Note: the PDK is modified. The flow below ran on IHP SG13G2 with a modified .lib file, in which the cells' delays, pin capacitances and power were randomly rescaled. The results are therefore not those of the original IHP SG13G2. The other PDK files (.lef, .gds, wire RC) are unchanged.

<file path="src/rtl/mmio_timer_port.sv">
// mmio_timer_port: 8-byte memory-mapped window holding a prescaled 8-bit timer/compare
// unit with a sticky match flag, a gated interrupt and an 8-bit output port.
module mmio_timer_port #(
   parameter logic [7:0] BASE_ADDR = 8'hF8
) (
   input  logic       clk,
   input  logic       reset,
   input  logic [7:0] Address_Data_Bus,
   input  logic [7:0] DataOut_Bus,
   input  logic       RW,
   output logic [7:0] DataIn_Bus,
   output logic       Sel_Hit,
   output logic [7:0] Port_Out,
   output logic       Timer_Irq
);

   localparam logic [2:0] OFF_CTRL  = 3'd0;
   localparam logic [2:0] OFF_PRESC = 3'd1;
   localparam logic [2:0] OFF_CMP   = 3'd2;
   localparam logic [2:0] OFF_CNT   = 3'd3;
   localparam logic [2:0] OFF_STAT  = 3'd4;
   localparam logic [2:0] OFF_PORT  = 3'd5;

   logic       en;
   logic       auto_reload;
   logic       irq_en;
   logic       match;
   logic [7:0] presc;
   logic [7:0] cmp;
   logic [7:0] cnt;
   logic [7:0] port;
   logic [7:0] pcnt;

   logic [2:0] offset;
   logic       wr;
   logic       tick;
   logic       hit;

   assign Sel_Hit   = (Address_Data_Bus[7:3] == BASE_ADDR[7:3]);
   assign offset    = Address_Data_Bus[2:0];
   assign wr        = Sel_Hit && RW;
   assign tick      = en && (pcnt == presc);
   assign hit       = tick && (cnt == cmp);
   assign Port_Out  = port;
   assign Timer_Irq = match & irq_en;

   // Statement order sets priority: W1C clear, then timer events, then bus writes,
   // so a match set beats a clear while CTRL/CNT writes beat the timer.
   always_ff @(posedge clk) begin
      if (!reset) begin
         en          <= 1'b0;
         auto_reload <= 1'b0;
         irq_en      <= 1'b0;
         match       <= 1'b0;
         presc       <= 8'h00;
         cmp         <= 8'h00;
         cnt         <= 8'h00;
         port        <= 8'h00;
         pcnt        <= 8'h00;
      end else begin
         if (en)
            pcnt <= tick ? 8'h00 : pcnt + 8'h01;
         if (wr && (offset == OFF_STAT) && DataOut_Bus[0])
            match <= 1'b0;
         if (tick) begin
            if (hit) begin
               match <= 1'b1;
               if (auto_reload)
                  cnt <= 8'h00;
               else
                  en <= 1'b0;
            end else begin
               cnt <= cnt + 8'h01;
            end
         end
         if (wr) begin
            case (offset)
               OFF_CTRL: begin
                  en          <= DataOut_Bus[0];
                  auto_reload <= DataOut_Bus[1];
                  irq_en      <= DataOut_Bus[2];
               end
               OFF_PRESC: presc <= DataOut_Bus;
               OFF_CMP:   cmp   <= DataOut_Bus;
               OFF_CNT: begin
                  cnt  <= DataOut_Bus;
                  pcnt <= 8'h00;
               end
               OFF_PORT:  port  <= DataOut_Bus;
               default: ;
            endcase
         end
      end
   end

   always_comb begin
      DataIn_Bus = 8'h00;
      if (Sel_Hit && !RW) begin
         case (offset)
            OFF_CTRL:  DataIn_Bus = {5'b00000, irq_en, auto_reload, en};
            OFF_PRESC: DataIn_Bus = presc;
            OFF_CMP:   DataIn_Bus = cmp;
            OFF_CNT:   DataIn_Bus = cnt;
            OFF_STAT:  DataIn_Bus = {7'b0000000, match};
            OFF_PORT:  DataIn_Bus = port;
            default:   DataIn_Bus = 8'h00;
         endcase
      end
   end

endmodule

</file>
<file path="config.mk">
export PLATFORM = ihp-sg13g2
export DESIGN_NAME = mmio_timer_port
export DESIGN_NICKNAME = d
export VERILOG_FILES = /design/src/rtl/mmio_timer_port.sv
export SDC_FILE = /design/constraint.sdc
export NUM_CORES = 1
export LEC_CHECK = 0
export ABC_AREA = 1
export BUFFER_PORTS_ARGS = -buffer_cell sg13g2_buf_2
export CORE_MARGIN = 25
export CORE_UTILIZATION = 60
export CTS_BUF_LIST = sg13g2_buf_8
export DETAILED_ROUTE_END_ITERATION = 7
export LIB_FILES = /design/modified/sg13g2_stdcell_typ_1p20V_25C.lib
export PLACE_DENSITY = 0.8
export SYNTH_ARGS = -nofsm -noshare
export SYNTH_HDL_FRONTEND = slang
export SYNTH_SLANG_ARGS = --single-unit
</file>
<file path="constraint.sdc">
create_clock -name clk -period 1.25 [get_ports clk]
set_input_delay 0.0625 -clock clk [delete_from_list [all_inputs] [get_ports clk]]
set_output_delay 0.0625 -clock clk [all_outputs]
set_load 0.05 [all_outputs]
</file>
<file path="ihp-sg13g2_excerpts/config.mk">
# Some lines of ihp-sg13g2/config.mk
# The design's config.mk overrides what is set with ?=.
export DONT_USE_CELLS += \
sg13g2_lgcp_1 \
sg13g2_sighold \
sg13g2_slgcp_1 \
sg13g2_dfrbp_2
export CORE_MARGIN ?= 17.5
export PLACE_DENSITY ?= 0.65
export MIN_ROUTING_LAYER    ?= Metal2
export MAX_ROUTING_LAYER    ?= Metal5
</file>
<file path="ihp-sg13g2_excerpts/tech.lef">
# Some lines of ihp-sg13g2/lef/sg13g2_tech.lef
LAYER Metal1
  TYPE ROUTING ;
  DIRECTION HORIZONTAL ;
  PITCH 0.42 ;
  WIDTH 0.16 ;
END Metal1
LAYER Metal2
  TYPE ROUTING ;
  DIRECTION VERTICAL ;
  PITCH 0.48 ;
  WIDTH 0.20 ;
END Metal2
LAYER Metal3
  TYPE ROUTING ;
  DIRECTION HORIZONTAL ;
  PITCH 0.42 ;
  WIDTH 0.20 ;
END Metal3
LAYER Metal4
  TYPE ROUTING ;
  DIRECTION VERTICAL ;
  PITCH 0.48 ;
  WIDTH 0.20 ;
END Metal4
LAYER Metal5
  TYPE ROUTING ;
  DIRECTION HORIZONTAL ;
  PITCH 0.42 ;
  WIDTH 0.20 ;
END Metal5
# Some lines of ihp-sg13g2/lef/sg13g2_stdcell.lef
SITE CoreSite
  CLASS CORE ;
  SIZE 0.48 BY 3.78 ;
END CoreSite
</file>
<file path="ihp-sg13g2_excerpts/setRC.tcl">
# Some lines of ihp-sg13g2/setRC.tcl
# kohm/um and pF/um, for estimates until the routed wires are extracted.
set_layer_rc -layer Metal2 -resistance 2.53519E-03 -capacitance 1.69121E-04
set_layer_rc -layer Metal3 -resistance 1.54329E-03 -capacitance 1.82832E-04
set_layer_rc -layer Metal4 -resistance 6.31424E-04 -capacitance 1.66454E-04
set_layer_rc -layer Metal5 -resistance 6.84051E-04 -capacitance 8.57431E-05
set_wire_rc -signal -resistance 2.07259E-03 -capacitance 1.73072E-04
set_wire_rc -clock -resistance 2.48603E-03 -capacitance 1.44812E-04
</file>
<file path="ihp-sg13g2_excerpts/modified/cells.lib">
/* modified .lib: these are not the original PDK's values */
/* An excerpt, not the whole library; the values are the modified ones that the flow read. It holds,
   for a selection of cell families, the type with the most instances after synthesis of the first
   run. Some cells of the worst setup path after synthesis of the first run are included. Some of
   that path's arcs have their delay table, with only the index points near the path's slews and
   loads. Of an arc's conditions, only those that set its delay on the path are kept. Further tables
   are examples, with their first few index points only. Everything else is left out. */
/* /design/modified/sg13g2_stdcell_typ_1p20V_25C.lib (modified) */
library (sg13g2_stdcell_typ_1p20V_25C) {
  delay_model : table_lookup;
  capacitive_load_unit (1,pf);
  leakage_power_unit : "1pW";
  time_unit : "1ns";
  voltage_unit : "1V";
  input_threshold_pct_fall : 50;
  input_threshold_pct_rise : 50;
  nom_voltage : 1.2;
  output_threshold_pct_fall : 50;
  output_threshold_pct_rise : 50;
  slew_lower_threshold_pct_fall : 20;
  slew_lower_threshold_pct_rise : 20;
  slew_upper_threshold_pct_fall : 80;
  slew_upper_threshold_pct_rise : 80;
  power_lut_template (POWER_7x7ds1) {
    variable_1 : input_transition_time;
    variable_2 : total_output_net_capacitance;
  }
  lu_table_template (TIMING_DELAY_7x7ds1) {
    variable_1 : input_net_transition;
    variable_2 : total_output_net_capacitance;
  }
  power_lut_template (passive_POWER_7x1ds1) {
    variable_1 : input_transition_time;
  }
  cell (sg13g2_a21o_1) {
    area : 12.7008;
    cell_leakage_power : 356.166;
    pin (X) {
      direction : "output";
      function : "((A1*A2)+B1)";
      max_capacitance : 0.3;
      timing () {
        related_pin : "B1";
        timing_sense : positive_unate;
        timing_type : combinational;
        when : "(A1 * !A2)";
        cell_fall (TIMING_DELAY_7x7ds1) {
          index_1 ("0.0186, 0.0966, 0.174");
          index_2 ("0.001, 0.0234");
          values ( \
            "0.124393, 0.213559", \
            "0.169119, 0.258798", \
            "0.201698, 0.293474" \
          );
        }
      }
    }
    pin (A1) {
      direction : "input";
      capacitance : 0.00277193;
    }
    pin (A2) {
      direction : "input";
      capacitance : 0.00286349;
    }
    pin (B1) {
      direction : "input";
      capacitance : 0.00268426;
    }
  }
  cell (sg13g2_and3_1) {
    area : 12.7008;
    cell_leakage_power : 228.793;
    pin (X) {
      direction : "output";
      function : "(A*B*C)";
      max_capacitance : 0.3;
      timing () {
        related_pin : "A";
        timing_sense : positive_unate;
        timing_type : combinational;
        cell_rise (TIMING_DELAY_7x7ds1) {
          index_1 ("0.0186, 0.0966");
          index_2 ("0.001, 0.0234");
          values ( \
            "0.0782133, 0.143992", \
            "0.105879, 0.172102" \
          );
        }
      }
    }
    pin (A) {
      direction : "input";
      capacitance : 0.00210465;
    }
    pin (B) {
      direction : "input";
      capacitance : 0.00208696;
    }
    pin (C) {
      direction : "input";
      capacitance : 0.00209366;
    }
  }
  cell (sg13g2_buf_8) {
    area : 23.5872;
    cell_leakage_power : 831.228;
    pin (X) {
      direction : "output";
      function : "A";
      max_capacitance : 2.4;
      timing () {
        related_pin : "A";
        timing_sense : positive_unate;
        timing_type : combinational;
        cell_rise (TIMING_DELAY_7x7ds1) {
          index_1 ("0.0186, 0.0966");
          index_2 ("0.001, 0.1872, 0.312");
          values ( \
            "0.0636923, 0.146731, 0.196739", \
            "0.106793, 0.191172, 0.241011" \
          );
        }
      }
    }
    pin (A) {
      direction : "input";
      capacitance : 0.00753789;
    }
  }
  cell (sg13g2_dfrbpq_1) {
    area : 48.9888;
    cell_leakage_power : 709.617;
    pin (Q) {
      direction : "output";
      function : "IQ";
      max_capacitance : 0.3;
      timing () {
        related_pin : "CLK";
        timing_sense : non_unate;
        timing_type : rising_edge;
        cell_rise (TIMING_DELAY_7x7ds1) {
          index_1 ("0.0186, 0.0966, 0.174");
          index_2 ("0.001, 0.0234, 0.039");
          values ( \
            "0.137555, 0.194969, 0.233087", \
            "0.170617, 0.228538, 0.266758", \
            "0.193206, 0.25102, 0.28923" \
          );
        }
      }
    }
    pin (CLK) {
      direction : "input";
      capacitance : 0.00207726;
      internal_power () {
        rise_power (passive_POWER_7x1ds1) {
          index_1 ("0.0186, 0.0966");
          values ( \
            "0.0124829, 0.0120464" \
          );
        }
      }
    }
    pin (D) {
      direction : "input";
      capacitance : 0.00106471;
    }
    pin (RESET_B) {
      direction : "input";
      capacitance : 0.00381499;
    }
    ff (IQ,IQN) {
      clear : "RESET_B'";
      clocked_on : "CLK";
      next_state : "D";
    }
  }
  cell (sg13g2_inv_1) {
    area : 5.4432;
    cell_leakage_power : 106.475;
    pin (Y) {
      direction : "output";
      function : "!(A)";
      max_capacitance : 0.3;
      internal_power () {
        related_pin : "A";
        rise_power (POWER_7x7ds1) {
          index_1 ("0.0186, 0.0966");
          index_2 ("0.001, 0.0234");
          values ( \
            "0.00133617, 0.00171823", \
            "0.00133577, 0.00150555" \
          );
        }
      }
    }
    pin (A) {
      direction : "input";
      capacitance : 0.00200722;
    }
  }
  cell (sg13g2_inv_8) {
    area : 18.144;
    pin (Y) {
      direction : "output";
      function : "!(A)";
      max_capacitance : 2.4;
      timing () {
        related_pin : "A";
        timing_sense : negative_unate;
        timing_type : combinational;
        cell_rise (TIMING_DELAY_7x7ds1) {
          index_1 ("0.0186, 0.0966");
          index_2 ("0.001, 0.1872");
          values ( \
            "0.0197614, 0.1024", \
            "0.03636, 0.153688" \
          );
        }
      }
    }
    pin (A) {
      direction : "input";
      capacitance : 0.0157155;
    }
  }
  cell (sg13g2_nand2_1) {
    area : 7.2576;
    cell_leakage_power : 151.117;
    pin (Y) {
      direction : "output";
      function : "!(A*B)";
      max_capacitance : 0.3;
      internal_power () {
        related_pin : "B";
        rise_power (POWER_7x7ds1) {
          index_1 ("0.0186, 0.0966");
          index_2 ("0.001, 0.0234, 0.039");
          values ( \
            "0.00186061, 0.00200133, 0.00197779", \
            "0.0017151, 0.00187149, 0.00187645" \
          );
        }
      }
    }
    pin (A) {
      direction : "input";
      capacitance : 0.00277049;
    }
    pin (B) {
      direction : "input";
      capacitance : 0.002859;
    }
  }
  cell (sg13g2_nand3_1) {
    area : 9.072;
    pin (Y) {
      direction : "output";
      function : "!(A*B*C)";
      max_capacitance : 0.3;
      timing () {
        related_pin : "C";
        timing_sense : negative_unate;
        timing_type : combinational;
        cell_fall (TIMING_DELAY_7x7ds1) {
          index_1 ("0.0186, 0.0966");
          index_2 ("0.001, 0.0234");
          values ( \
            "0.0480069, 0.161711", \
            "0.06963, 0.187961" \
          );
        }
      }
    }
    pin (A) {
      direction : "input";
      capacitance : 0.00276458;
    }
    pin (B) {
      direction : "input";
      capacitance : 0.00288911;
    }
    pin (C) {
      direction : "input";
      capacitance : 0.00286;
    }
  }
  cell (sg13g2_nor2_2) {
    area : 10.8864;
    cell_leakage_power : 227.23;
    pin (Y) {
      direction : "output";
      function : "!(A+B)";
      max_capacitance : 0.3;
      timing () {
        related_pin : "B";
        timing_sense : negative_unate;
        timing_type : combinational;
        cell_rise (TIMING_DELAY_7x7ds1) {
          index_1 ("0.0186, 0.0966");
          index_2 ("0.039, 0.0648");
          values ( \
            "0.227611, 0.345025", \
            "0.282482, 0.400719" \
          );
        }
      }
    }
    pin (A) {
      direction : "input";
      capacitance : 0.00470069;
    }
    pin (B) {
      direction : "input";
      capacitance : 0.0045395;
    }
  }
  cell (sg13g2_o21ai_1) {
    area : 9.072;
    cell_leakage_power : 224.153;
    pin (Y) {
      direction : "output";
      function : "!((A1+A2)*B1)";
      max_capacitance : 0.3;
      timing () {
        related_pin : "A2";
        timing_sense : negative_unate;
        timing_type : combinational;
        cell_fall (TIMING_DELAY_7x7ds1) {
          index_1 ("0.0186, 0.0966");
          index_2 ("0.001, 0.0234");
          values ( \
            "0.0515123, 0.175112", \
            "0.0819609, 0.221051" \
          );
        }
      }
    }
    pin (A1) {
      direction : "input";
      capacitance : 0.00306811;
    }
    pin (A2) {
      direction : "input";
      capacitance : 0.00303995;
    }
    pin (B1) {
      direction : "input";
      capacitance : 0.00292076;
    }
  }
  cell (sg13g2_tiehi) {
    area : 7.2576;
    cell_leakage_power : 114.971;
    pin (L_HI) {
      direction : "output";
      function : "1";
    }
  }
  cell (sg13g2_xnor2_1) {
    area : 14.5152;
    cell_leakage_power : 481.074;
    pin (Y) {
      direction : "output";
      function : "!(A^B)";
      max_capacitance : 0.3;
      timing () {
        related_pin : "A";
        timing_sense : non_unate;
        timing_type : combinational;
        cell_rise (TIMING_DELAY_7x7ds1) {
          index_1 ("0.0186, 0.0966");
          index_2 ("0.001, 0.0234");
          values ( \
            "0.0609236, 0.208785", \
            "0.0917703, 0.244813" \
          );
        }
      }
    }
    pin (A) {
      direction : "input";
      capacitance : 0.00539692;
    }
    pin (B) {
      direction : "input";
      capacitance : 0.00488478;
    }
  }
}
</file>
The following results are with the modified .lib, not the original.
After elaboration in Yosys (flattened, before gate mapping). Index checks and enable logic that the tools add are counted.

$add $sub $neg: 2. Equality and inequality tests: 8. Multiplexer cells: 19. Bitwise gates (word level): 1. Reduce and logical (&&, ||, !) cells: 12.

Operators by type and width (count): 8-bit 2-to-1 mux (10); 8-bit one-hot mux with 6 select lines (1); 8-bit by 1-bit adder with 8-bit output, second input constant (2); 8-bit equality test (2); 1-bit 2-to-1 mux (8); 2-bit AND reduction (4); 3-bit by 2-bit equality test with 1-bit output, second input constant (2); 3-bit equality test, second input constant (2); 1-bit logical AND (6); 5-bit equality test, second input constant (1); 3-bit by 1-bit equality test with 1-bit output, second input constant (1); 3-bit zero test (1); 1-bit bitwise AND (1); 1-bit zero test (1).

Register bits: 44. Input bits: 19. Output and inout port bits: 18. Word-level logic and storage cells: 51.

Logic depth before layout (Yosys ltp). Gate-level depths: netlist of the first run.

Word-level depth: 7. Gate-level depth with buffers: 15. Depth with buffers taken out: 15.

Least setup slack after synthesis of the first run. OpenSTA, ideal clock, no wires.

Path kind: input -> register. Start: input Address_Data_Bus[5]. End: register cmp[0]. Arrival time: 1.041 ns. Setup slack: 0.108 ns. Cell stages on the path: 9. Cells stage by stage: nand3_1 > nor2_2 > nand2_2 > inv_4 > nand2_2 > inv_8 > o21ai_1 > a21o_1 > inv_1.

Longest elaborated chain between the ends: 3.

Ends and longest elaborated chain: from (decl) (RTL line 8) `input logic [7:0] Address_Data_Bus,`; 5-bit equality test (RTL line 39) `assign Sel_Hit = (Address_Data_Bus[7:3] == BASE_ADDR[7:3]);`; named net Sel_Hit (RTL line 12) `output logic Sel_Hit,`; 1-bit logical AND (RTL line 41) `assign wr = Sel_Hit && RW;`; 2-bit AND reduction (no source line); to (signal assigned) (RTL line 84) `OFF_CMP: cmp <= DataOut_Bus;`; to (decl) (RTL line 29) `logic [7:0] cmp;`.

The timed path passes the listed nets, and every way through them passes these cells. A chain may end at the register's enable or synchronous reset.

Final worst setup path of the first run.
Start: register presc[4]. End: register cnt[2].

Longest elaborated chain between the ends: 7.

Ends and longest elaborated chain: from (decl) (RTL line 28) `logic [7:0] presc;`; from (signal assigned) (RTL line 83) `OFF_PRESC: presc <= DataOut_Bus;`; 8-bit equality test * (RTL line 42) `assign tick = en && (pcnt == presc);`; 1-bit logical AND * (RTL line 42); 1-bit logical AND (RTL line 43) `assign hit = tick && (cnt == cmp);`; 8-bit 2-to-1 mux (RTL line 66) `if (hit) begin`; 8-bit 2-to-1 mux * (RTL line 65) `if (tick) begin`; 8-bit 2-to-1 mux (RTL line 77) `case (offset)`; 8-bit 2-to-1 mux * (RTL line 76) `if (wr) begin`; to (signal assigned) (RTL line 73) `cnt <= cnt + 8'h01;`; to (signal assigned) (RTL line 86) `cnt <= DataOut_Bus;`; to (decl) (RTL line 30) `logic [7:0] cnt;`.

Mark *: on every way between the ends. The rest lies on a longest branch, timed or not.

Cells and area after synthesis of the first run, for the excerpt's cell types.
Instances and area: nand2_1 (count 142, area 1030.6 um^2); inv_1 (count 92, area 500.8 um^2); nand3_1 (count 52, area 471.7 um^2); dfrbpq_1 (count 44, area 2155.5 um^2); o21ai_1 (count 37, area 335.7 um^2); xnor2_1 (count 11, area 159.7 um^2); nor2_2 (count 5, area 54.4 um^2); a21o_1 (count 4, area 50.8 um^2); buf_8 (count 2, area 47.2 um^2); inv_8 (count 2, area 36.3 um^2); and3_1 (count 1, area 12.7 um^2); tiehi (count 1, area 7.3 um^2); other types (12) (count 73, area 687.7 um^2); all cells (count 466, area 5550.2 um^2).

Slew, load and delay along the worst setup path after synthesis of the first run. OpenSTA, ideal clock, no wires.

Path kind: input -> register. Input arrival: 0.0625 ns.

Arcs: nand3_1 (arc C -> Y, edges rise -> fall, slew at the input 0.0000 ns, fanout 1, load 0.0044 pF, cell delay 0.0600 ns, output arrival 0.1226 ns); nor2_2 (arc B -> Y, edges fall -> rise, slew at the input 0.0501 ns, fanout 3, load 0.0585 pF, cell delay 0.3386 ns, output arrival 0.4612 ns); nand2_2 (arc A -> Y, edges rise -> fall, slew at the input 0.4005 ns, fanout 3, load 0.0150 pF, cell delay 0.1199 ns, output arrival 0.5811 ns); inv_4 (arc A -> Y, edges fall -> rise, slew at the input 0.0952 ns, fanout 4, load 0.0218 pF, cell delay 0.0632 ns, output arrival 0.6443 ns); nand2_2 (arc A -> Y, edges rise -> fall, slew at the input 0.0516 ns, fanout 8, load 0.0346 pF, cell delay 0.0980 ns, output arrival 0.7423 ns); inv_8 (arc A -> Y, edges fall -> rise, slew at the input 0.0963 ns, fanout 9, load 0.0258 pF, cell delay 0.0519 ns, output arrival 0.7942 ns); o21ai_1 (arc A2 -> Y, edges rise -> fall, slew at the input 0.0414 ns, fanout 1, load 0.0026 pF, cell delay 0.0696 ns, output arrival 0.8639 ns); a21o_1 (arc B1 -> X, edges fall -> fall, slew at the input 0.0513 ns, fanout 1, load 0.0020 pF, cell delay 0.1470 ns, output arrival 1.0109 ns); inv_1 (arc A -> Y, edges fall -> rise, slew at the input 0.0345 ns, fanout 1, load 0.0011 pF, cell delay 0.0298 ns, output arrival 1.0408 ns).

Arrival time: 1.0408 ns. Required time: 1.1483 ns. Setup slack: 0.1076 ns.

The following results are with the modified .lib, not the original.
==> results of run 1 <==
## timing repair
item,CTS,global route
endpoints found under the setup margin,0,8
hold endpoints to repair,0,0
setup buffers,0,3
resized for setup,0,7
## registers in the layout, indices dropped and copies added (netlist names)
| signal | cells |
|---|---|
| match | 1 |
| en | 1 |
| auto_reload | 1 |
| cnt | 8 |
| cmp | 8 |
| Port_Out | 8 |
| pcnt | 8 |
| irq_en | 1 |
| presc | 8 |
## power by group
| part | internal [mW] | switching, mW |
|---|---|---|
| clock | 0.456 | 0.312 |
| sequential | 2.16 | 0.00290 |
| combinational | 0.0322 | 0.0750 |
## cell type report
class | count | area [sq um] | area share (%)
inverter | 119 | 733 | 11.3
clock inverter | 4 | 21.8 | 0.335
sequential | 44 | 2160 | 33.3
timing repair buffer | 55 | 484 | 7.46
multi-input combinational | 295 | 2560 | 39.4
clock buffer | 9 | 212 | 3.27
tie | 44 | 319 | 4.92
## kinds of logic after synthesis
kind of cell,Yosys count,share of synthesized area (%)
and+or+nand+nor,243,36.2
other,1,0.131
DFF,44,38.8
AOI/OAI and AO/OA,41,6.96
xor gates and xnor gates,11,2.88
buffers and inverters,126,15.0
## Yosys cell counts
library cell	instances	area (sq um)
buf_1	1	7.26
nand3b_1	2	25.4
and3_1	1	12.7
nor4_1	1	10.9
inv_1	92	501
nor2_2	5	54.4
dfrbpq_1	44	2160
inv_2	21	152
a21o_1	4	50.8
nand3_1	52	472
xnor2_1	11	160
o21ai_1	37	336
nand4_1	9	98.0
buf_2	2	18.1
nand2b_1	13	118
nand2_2	13	142
nand2_1	142	1030
tiehi	1	7.26
nor2_1	4	29.0
buf_8	2	47.2
inv_8	2	36.3
inv_4	4	43.5
buf_4	2	29.0
nand2b_2	1	14.5
## per-layer routing
| layer | GRT usage [%] | vias to the layer above | wire [um] |
|---|---|---|---|
| Metal1 | - | 1601 | - |
| Metal2 | 21.1 | 1272 | 6290 |
| Metal3 | 9.78 | 115 | 4160 |
| Metal4 | 0.0427 | 0 | 735 |
| Metal5 | 0 | - | 0 |
## through the flow
step	hold slack, ns	setup TNS, ns	setup slack [ns]	total power, mW
final	0.0863	0	0.106	3.04
after global routing	0.0693	-0.0536	-0.0479	3.13
after CTS	0.0762	0	0.0475	3.05
after detailed placement	0.283	0	0.0948	2.28
after global placement	0.280	0	0.102	2.28
after floorplan	0.197	0	0.108	2.25
## how the worst min path moves through the flow
stage,endpoint,slack (ns)
2_1_floorplan,cnt[5],0.20
3_3_place_gp,cnt[5],0.28
3_5_place_dp,cnt[5],0.28
4_1_cts,cnt[5],0.08
5_1_grt,cnt[5],0.07
6_report,cnt[5],0.09
## worst max-delay path: cells and delay by family (launching register included)
| family | cells | cell delay [ns] |
|---|---|---|
| buf+inv | 3 | 0.20 |
| flops | 1 | 0.16 |
| simple gates | 9 | 0.69 |
==> impl_metrics.tcl, run 1 <==
set metrics [dict create \
    yosys_warnings 1 \
    period_minus_slack_ns 1.14 \
    drive_gt1_share_pct 17.5 \
    cts_made_buffers 9 \
    grt_pass1_wl_mm 18.0 \
    critical_path_class "reg2reg" \
    final_common_cell "nand2_1" \
    dr.pass1.iters 4 \
    avgRoutedWirePerCell_um 19.6 \
    final-setup-viol-count 0 \
    min_path_type "in2reg" \
    stdcell_count 570 \
    synth_cell_type_count 24 \
    cts_sinks 44 \
    reg2reg_slack_ns 0.11 \
    synth-seq-cells 44 \
    num_vias 2988 \
    grt_max_degree 9 \
    grtUsageTotal_pct 7.38 \
    utilization_pct 71.9 \
    syn_to_final_growth_pct 17.0 \
    cts_tree "done" \
    endpoint_kind "flip-flop" \
    wl_mm 11.2 \
    dp_hpwl_mm 9.06 \
    syn_area_sq_um 5550 \
    fillers 495 \
    cp-start-kind "flip-flop" \
    hold_path_startpoint "DataOut_Bus[5]" \
    clkLatencyLatePin_ns 0.19 \
    core_sq_um 9030 \
    startpoint "presc[4]" \
    rows 25 \
    slew_headroom_pct 90.7 \
    timing_hold_violations_final 0 \
    maxCapViolations 0 \
    slew_viol_final 0 \
    worst_pin_slew_ns 0.233 \
    vias_per_cell 5.24 \
    ys_seq_area_share_pct 38.8 \
    layout_common_cells "nand2_1 (142), inv_1 (96), nand3_1 (52)" \
    drv_fanout 0 \
    r2r-end "cnt[2]" \
    fin_nets 587 \
    dp.cells 554 \
    reg2reg_depth 12 \
    die_y_um 146 \
    worst_ir_drop_vdd_v 0.00681 \
    portBuffers 36 \
    fin_area_sq_um 6490 \
    diodes 0 \
    p_leak_nw 333 \
    grt_remaining_overflow 0 \
    drt.antenna.violating_nets 0 \
    cp_slowest_cell "dfrbpq_1" \
    ioPinCount 37 \
    critPathMaxStageDelay_ns 0.16 \
    netlist_instances 466 \
    grt_pass1_vias 2895 \
    synth.avg_cell_area_sq_um 11.9 \
    die_x_um 146 \
    taps 0 \
    cts_max_level 3 \
    drt_iter0_drc 309 \
    rsz0062_at_grt "true" \
    cp_max_fo 6 \
    gp_congestion 0.463 \
    worstSetupEndpoint "cnt[2]" \
    whs_path_depth 5 \
    initial_core_util_pct 61.5 \
    drc 0 \
    powerDensity_nw_per_um2 468 \
    crit-reg2reg-launch "presc[4]" \
    outcome "finished, final reports clean" \
    finClkSkew_ns 0.00228 \
    die_area_sq_um 21400 \
    cp_cell_sequence "inv_1, nand2_2, nand3_1, nor2_2, nand3_1, inv_4, nand4_1, nand2b_1, nand3_1, nand2_1, nand2_1, inv_2" \
    root_buffer "buf_8" \
    fin_crit_sh_pct 91.5 \
    holdBufCountCts 0 \
    cpMostUsedCell "nand3_1" \
    fmax_mhz 874 \
    antenna_found_initial 0 \
    required_ns 1.34 \
    dpl_cell_area_sq_um 6210 \
    worstPathArrival_ns 1.24 \
    clockBufferDepth 2 \
    clkSlewWorstSetupHoldPaths_ns 0.03 \
]
Note: power is estimated with default switching activity, not from simulation.
==> run 2, diff against run 1 <==
RECOVER_POWER = 100   (was unset)
The following results are with the modified .lib, not the original.
==> run 2 against run 1 <==
Global-route usage unchanged. Via count up 0.30%. Sequential power about the same. Sequential cell count unchanged. Die area is the same. Clock skew down 0.00054 ns. Count of clock-buffer cells in the layout is the same. Register-to-register slack barely moved. Combinational power barely moved. Non-clock buffer count unchanged. Worst hold slack about the same. Critical path type unchanged. Largest cell class unchanged. Highest routed layer is now Metal5.
==> impl_metrics.tcl, run 2 (synthesized netlist as in run 1, its figures left out) <==
set metrics [dict create \
    outcome "finished, final reports clean" \
    place_ws_ns 0.0948 \
    hold-path-endpoint "cnt[5]" \
    worst_ir_drop_vdd_v 0.00681 \
    cp_max_fo 6 \
    root_buffer "buf_8" \
    fin_area_sq_um 6430 \
    r2r-end "cnt[4]" \
    grt_pass1_wl_mm 18.0 \
    crit-reg2reg-launch "presc[4]" \
    cp-start-kind "flip-flop" \
    gp_congestion 0.463 \
    rsz0062_at_grt "true" \
    initial_core_util_pct 61.5 \
    holdBufCountCts 0 \
    grtUsageTotal_pct 7.38 \
    cts_made_buffers 9 \
    diodes 0 \
    clkSlewWorstSetupHoldPaths_ns 0.03 \
    wl_mm 11.2 \
    drt.antenna.violating_nets 0 \
    hold_path_startpoint "DataOut_Bus[5]" \
    fmax_mhz 873 \
    worst_pin_slew_ns 0.276 \
    drt_iter0_drc 287 \
    dpl_cell_area_sq_um 6210 \
    die_x_um 146 \
    vias_per_cell 5.26 \
    critical_path_class "reg2reg" \
    grt_remaining_overflow 0 \
    drv_fanout 0 \
    die_y_um 146 \
    portBuffers 36 \
    slew_viol_final 0 \
    cp_slowest_cell "dfrbpq_1" \
    required_ns 1.34 \
    ioPinCount 37 \
    layout_common_cells "nand2_1 (147), inv_1 (98), nand3_1 (52)" \
    rows 25 \
    clockBufferDepth 2 \
    period_minus_slack_ns 1.15 \
    timing_hold_violations_final 0 \
    reg2reg_depth 14 \
    p_leak_nw 334 \
    worstPathArrival_ns 1.24 \
    antenna_found_initial 0 \
    powerDensity_nw_per_um2 473 \
    drive_gt1_share_pct 13.5 \
    finClkSkew_ns 0.00174 \
    slew_headroom_pct 89.0 \
    fin_crit_sh_pct 91.7 \
    avgRoutedWirePerCell_um 19.6 \
    cts_max_level 3 \
    dp_hpwl_mm 9.06 \
    final_common_cell "nand2_1" \
    critPathMaxStageDelay_ns 0.16 \
    drc 0 \
    dr.pass1.iters 4 \
    final-setup-viol-count 0 \
    num_vias 2997 \
    grt_pass1_vias 2895 \
    reg2reg_slack_ns 0.10 \
    cts_sinks 44 \
    die_area_sq_um 21400 \
    fin_nets 587 \
    endpoint_kind "flip-flop" \
    cts_tree "done" \
    taps 0 \
    fin_ws_ns 0.104 \
    finalSetupTns_ns 0 \
    clkLatencyLatePin_ns 0.19 \
    grt_max_degree 9 \
    whs_path_depth 5 \
    maxCapViolations 0 \
    min_path_type "in2reg" \
    syn_to_final_growth_pct 15.9 \
    core_sq_um 9030 \
    cp_cell_sequence "inv_1, nand2_2, nand3_1, nor2_2, nand3_1, inv_4, nand2_2, inv_2, nand2_2, nand2b_1, nand3_1, nand2_1, nand2_1, inv_2" \
]
[run 2: cell count changes in the layout (fill, tap and decap cells not counted)]
cell     delta
nor2_1      +2
nand2_1     +5
inv_4       -1
buf_1      +14
nand2_2     -5
inv_1       +2
inv_2       -1
nor2_2      -2
buf_2      -14
[run 2: area by class of cell]
type	instances	area, sq um
Clock buffer	9	212
Timing Repair Buffer	55	459
Multi-Input combinational cell	295	2530
Inverter	119	726
Clock inverter	4	21.8
Fill cell	507	2590
Sequential cell	44	2160
Tie cell	44	319
[run 2: critical path: cells and delay by family, from the launching register on]
family,cells,cell delay (ns)
flip-flops,1,0.16
buffers and inverters,4,0.27
AND/OR/NAND/NOR,10,0.61
[run 2: worst max-delay path by stage]
stage	depth (start not counted)	start	to
final	14	presc[4]	cnt[4]
after global placement	7	Address_Data_Bus[0]	DataIn_Bus[5]
after global routing	14	en	pcnt[7]
after detailed placement	10	Address_Data_Bus[1]	Port_Out[6]
after floorplan	9	Address_Data_Bus[5]	cmp[0]
after CTS	7	Address_Data_Bus[0]	DataIn_Bus[5]
[run 2: layer usage]
layer / wire, um / up-vias / global-route usage, %
Metal3: 4190 / 94 / 9.78
Metal2: 6480 / 1298 / 21.1
Metal5: 5 / - / 0
Metal1: - / 1603 / -
Metal4: 516 / 2 / 0.0427
[run 2: what timing repair did]
item	4_1_cts	5_1_grt
setup endpoints to repair	0	8
setup buffers	0	3
resized for setup	0	7
endpoints found under the hold margin	0	0
[run 2: metrics by stage]
stage	cells	util, %	power (mW)	hold WS [ns]
floorplan	509	-	2.25	0.197
finish	570	71.3	3.04	0.0859
CTS	567	71.3	3.05	0.0762
detailed placement	554	68.7	2.28	0.283
global placement	554	68.7	2.28	0.280
global route	570	71.3	3.13	0.0693
[run 2: power by group]
group / switching, mW / internal, mW / total [mW]
clock: 0.316 / 0.456 / 0.772
combinational: 0.0744 / 0.0316 / 0.106
sequential: 0.00302 / 2.16 / 2.16
==> run 3, diff against run 2 <==
GPL_ROUTABILITY_DRIVEN = 0   (was unset)
SETUP_SLACK_MARGIN = 0.2   (was unset)
SKIP_CTS_REPAIR_TIMING = 1   (was unset)
The following results are with the modified .lib, not the original.
==> run 3 against run 2 <==
Count of clock-buffer cells in the layout did not move. Combinational power is 16% higher. Setup slack lost 0.0057 ns.
==> impl_metrics.tcl, run 3 (synthesized netlist as in run 1, its figures left out) <==
set metrics [dict create \
    required_ns 1.34 \
    min_path_type "in2reg" \
    cp-start-kind "flip-flop" \
    outcome "finished, final reports clean" \
    drc 0 \
    period_minus_slack_ns 1.15 \
    fillers 431 \
    grt_remaining_overflow 0 \
    drt.antenna.violating_nets 0 \
    cts_tree "done" \
    cp_max_fo 4 \
    avgRoutedWirePerCell_um 20.4 \
    finalSetupTns_ns 0 \
    drive_gt1_share_pct 24.1 \
    reg2reg_slack_ns 0.1 \
    rsz0062_at_grt "true" \
    endpoint_kind "flip-flop" \
    stdcell_count 590 \
    critical_path_class "reg2reg" \
    slew_headroom_pct 89.7 \
    fmax_mhz 868 \
    drv_fanout 0 \
    clkLatencyLatePin_ns 0.19 \
    rows 25 \
    grtUsageTotal_pct 7.31 \
    die_area_sq_um 21400 \
    cp_top_family "simple AND/OR/NAND/NOR gates" \
    grt_pass1_vias 2870 \
    timing_hold_violations_final 0 \
    finClkSkew_ns 0.00554 \
    utilization_pct 77.8 \
    p_leak_nw 290 \
    cts_made_buffers 9 \
    worst_ir_drop_vdd_v 0.00755 \
    drt_iter0_drc 306 \
    final_common_cell "nand2_1" \
    clockBufferDepth 2 \
    critPathMaxStageDelay_ns 0.18 \
    cp_slowest_cell "dfrbpq_2" \
    initial_core_util_pct 61.5 \
    fin_area_sq_um 7020 \
    dp_hpwl_mm 9.05 \
    root_buffer "buf_8" \
    cp_cell_sequence "inv_4, nand2_1, nand2_1, nor2_2, nand3_1, nor2_2, nand4_1, nand2_1, nand2b_1, nand2b_2, nand2_1, inv_2" \
    clkSlewWorstSetupHoldPaths_ns 0.03 \
    worst-path-buf-inv 2 \
    diodes 0 \
    dp.cells 554 \
    powerDensity_nw_per_um2 437 \
    core_sq_um 9030 \
    die_x_um 146 \
    vias_per_cell 5.39 \
    final-setup-viol-count 0 \
    die_y_um 146 \
    maxCapViolations 0 \
    antenna_found_initial 0 \
    portBuffers 36 \
    grt_pass1_wl_mm 17.9 \
    fin_nets 607 \
    wl_mm 12.1 \
    worstPathArrival_ns 1.24 \
    layout_common_cells "nand2_1 (132), inv_1 (79), nand3_1 (52)" \
    cts_max_level 3 \
    syn_to_final_growth_pct 26.5 \
    cts_sinks 44 \
    dpl_cell_area_sq_um 6210 \
    fin_crit_sh_pct 92.1 \
    grt_max_degree 9 \
    slew_viol_final 0 \
    ioPinCount 37 \
    taps 0 \
    num_vias 3180 \
    dr.pass1.iters 4 \
    worst_pin_slew_ns 0.258 \
    cpMostUsedCell "nand2_1" \
]
run 3: power by group:
| part | switching (mW) | internal, mW |
|---|---|---|
| clock | 0.321 | 0.457 |
| sequential | 0.00312 | 2.16 |
| combinational | 0.0772 | 0.0461 |
| total | 0.402 | 2.66 |
run 3: final timing paths:
kind,end,cells after the start,start
setup / recovery,cnt[6],12,presc[3]
hold / removal,cnt[5],5,DataOut_Bus[5]
setup reg to reg,cnt[6],12,presc[3]
hold reg to reg,irq_en,4,irq_en
run 3: final cells by class:
cell class	instances	area (sq um)	share of cell area [%]
clock buffers	9	212	3.02
flip-flops and latches	44	2200	31.3
clock inverters	4	21.8	0.310
multi-input cells	295	2610	37.1
tie cells	44	319	4.55
repair buffers	75	835	11.9
inverters	119	833	11.9
run 3: worst min-delay path, stage by stage:
cell     delay (ns)
buf_2          0.07
nand2_1        0.03
nand2_1        0.04
nand2_1        0.03
inv_2          0.02
run 3: stage by stage:
step	hold slack, ns	power (mW)	setup WS (ns)
6_report	0.0866	3.07	0.0986
5_1_grt	0.0826	3.16	0.0227
4_1_cts	0.0760	3.06	0.0446
3_5_place_dp	0.282	2.28	0.0769
3_3_place_gp	0.287	2.28	0.122
2_1_floorplan	0.197	2.25	0.108
run 3: per-layer routing:
metal | track usage [%] | wire [um] | vias up
Metal1 | - | - | 1645
Metal2 | 20.6 | 7040 | 1403
Metal3 | 9.59 | 4150 | 129
Metal4 | 0.427 | 825 | 3
Metal5 | 0 | 42 | -
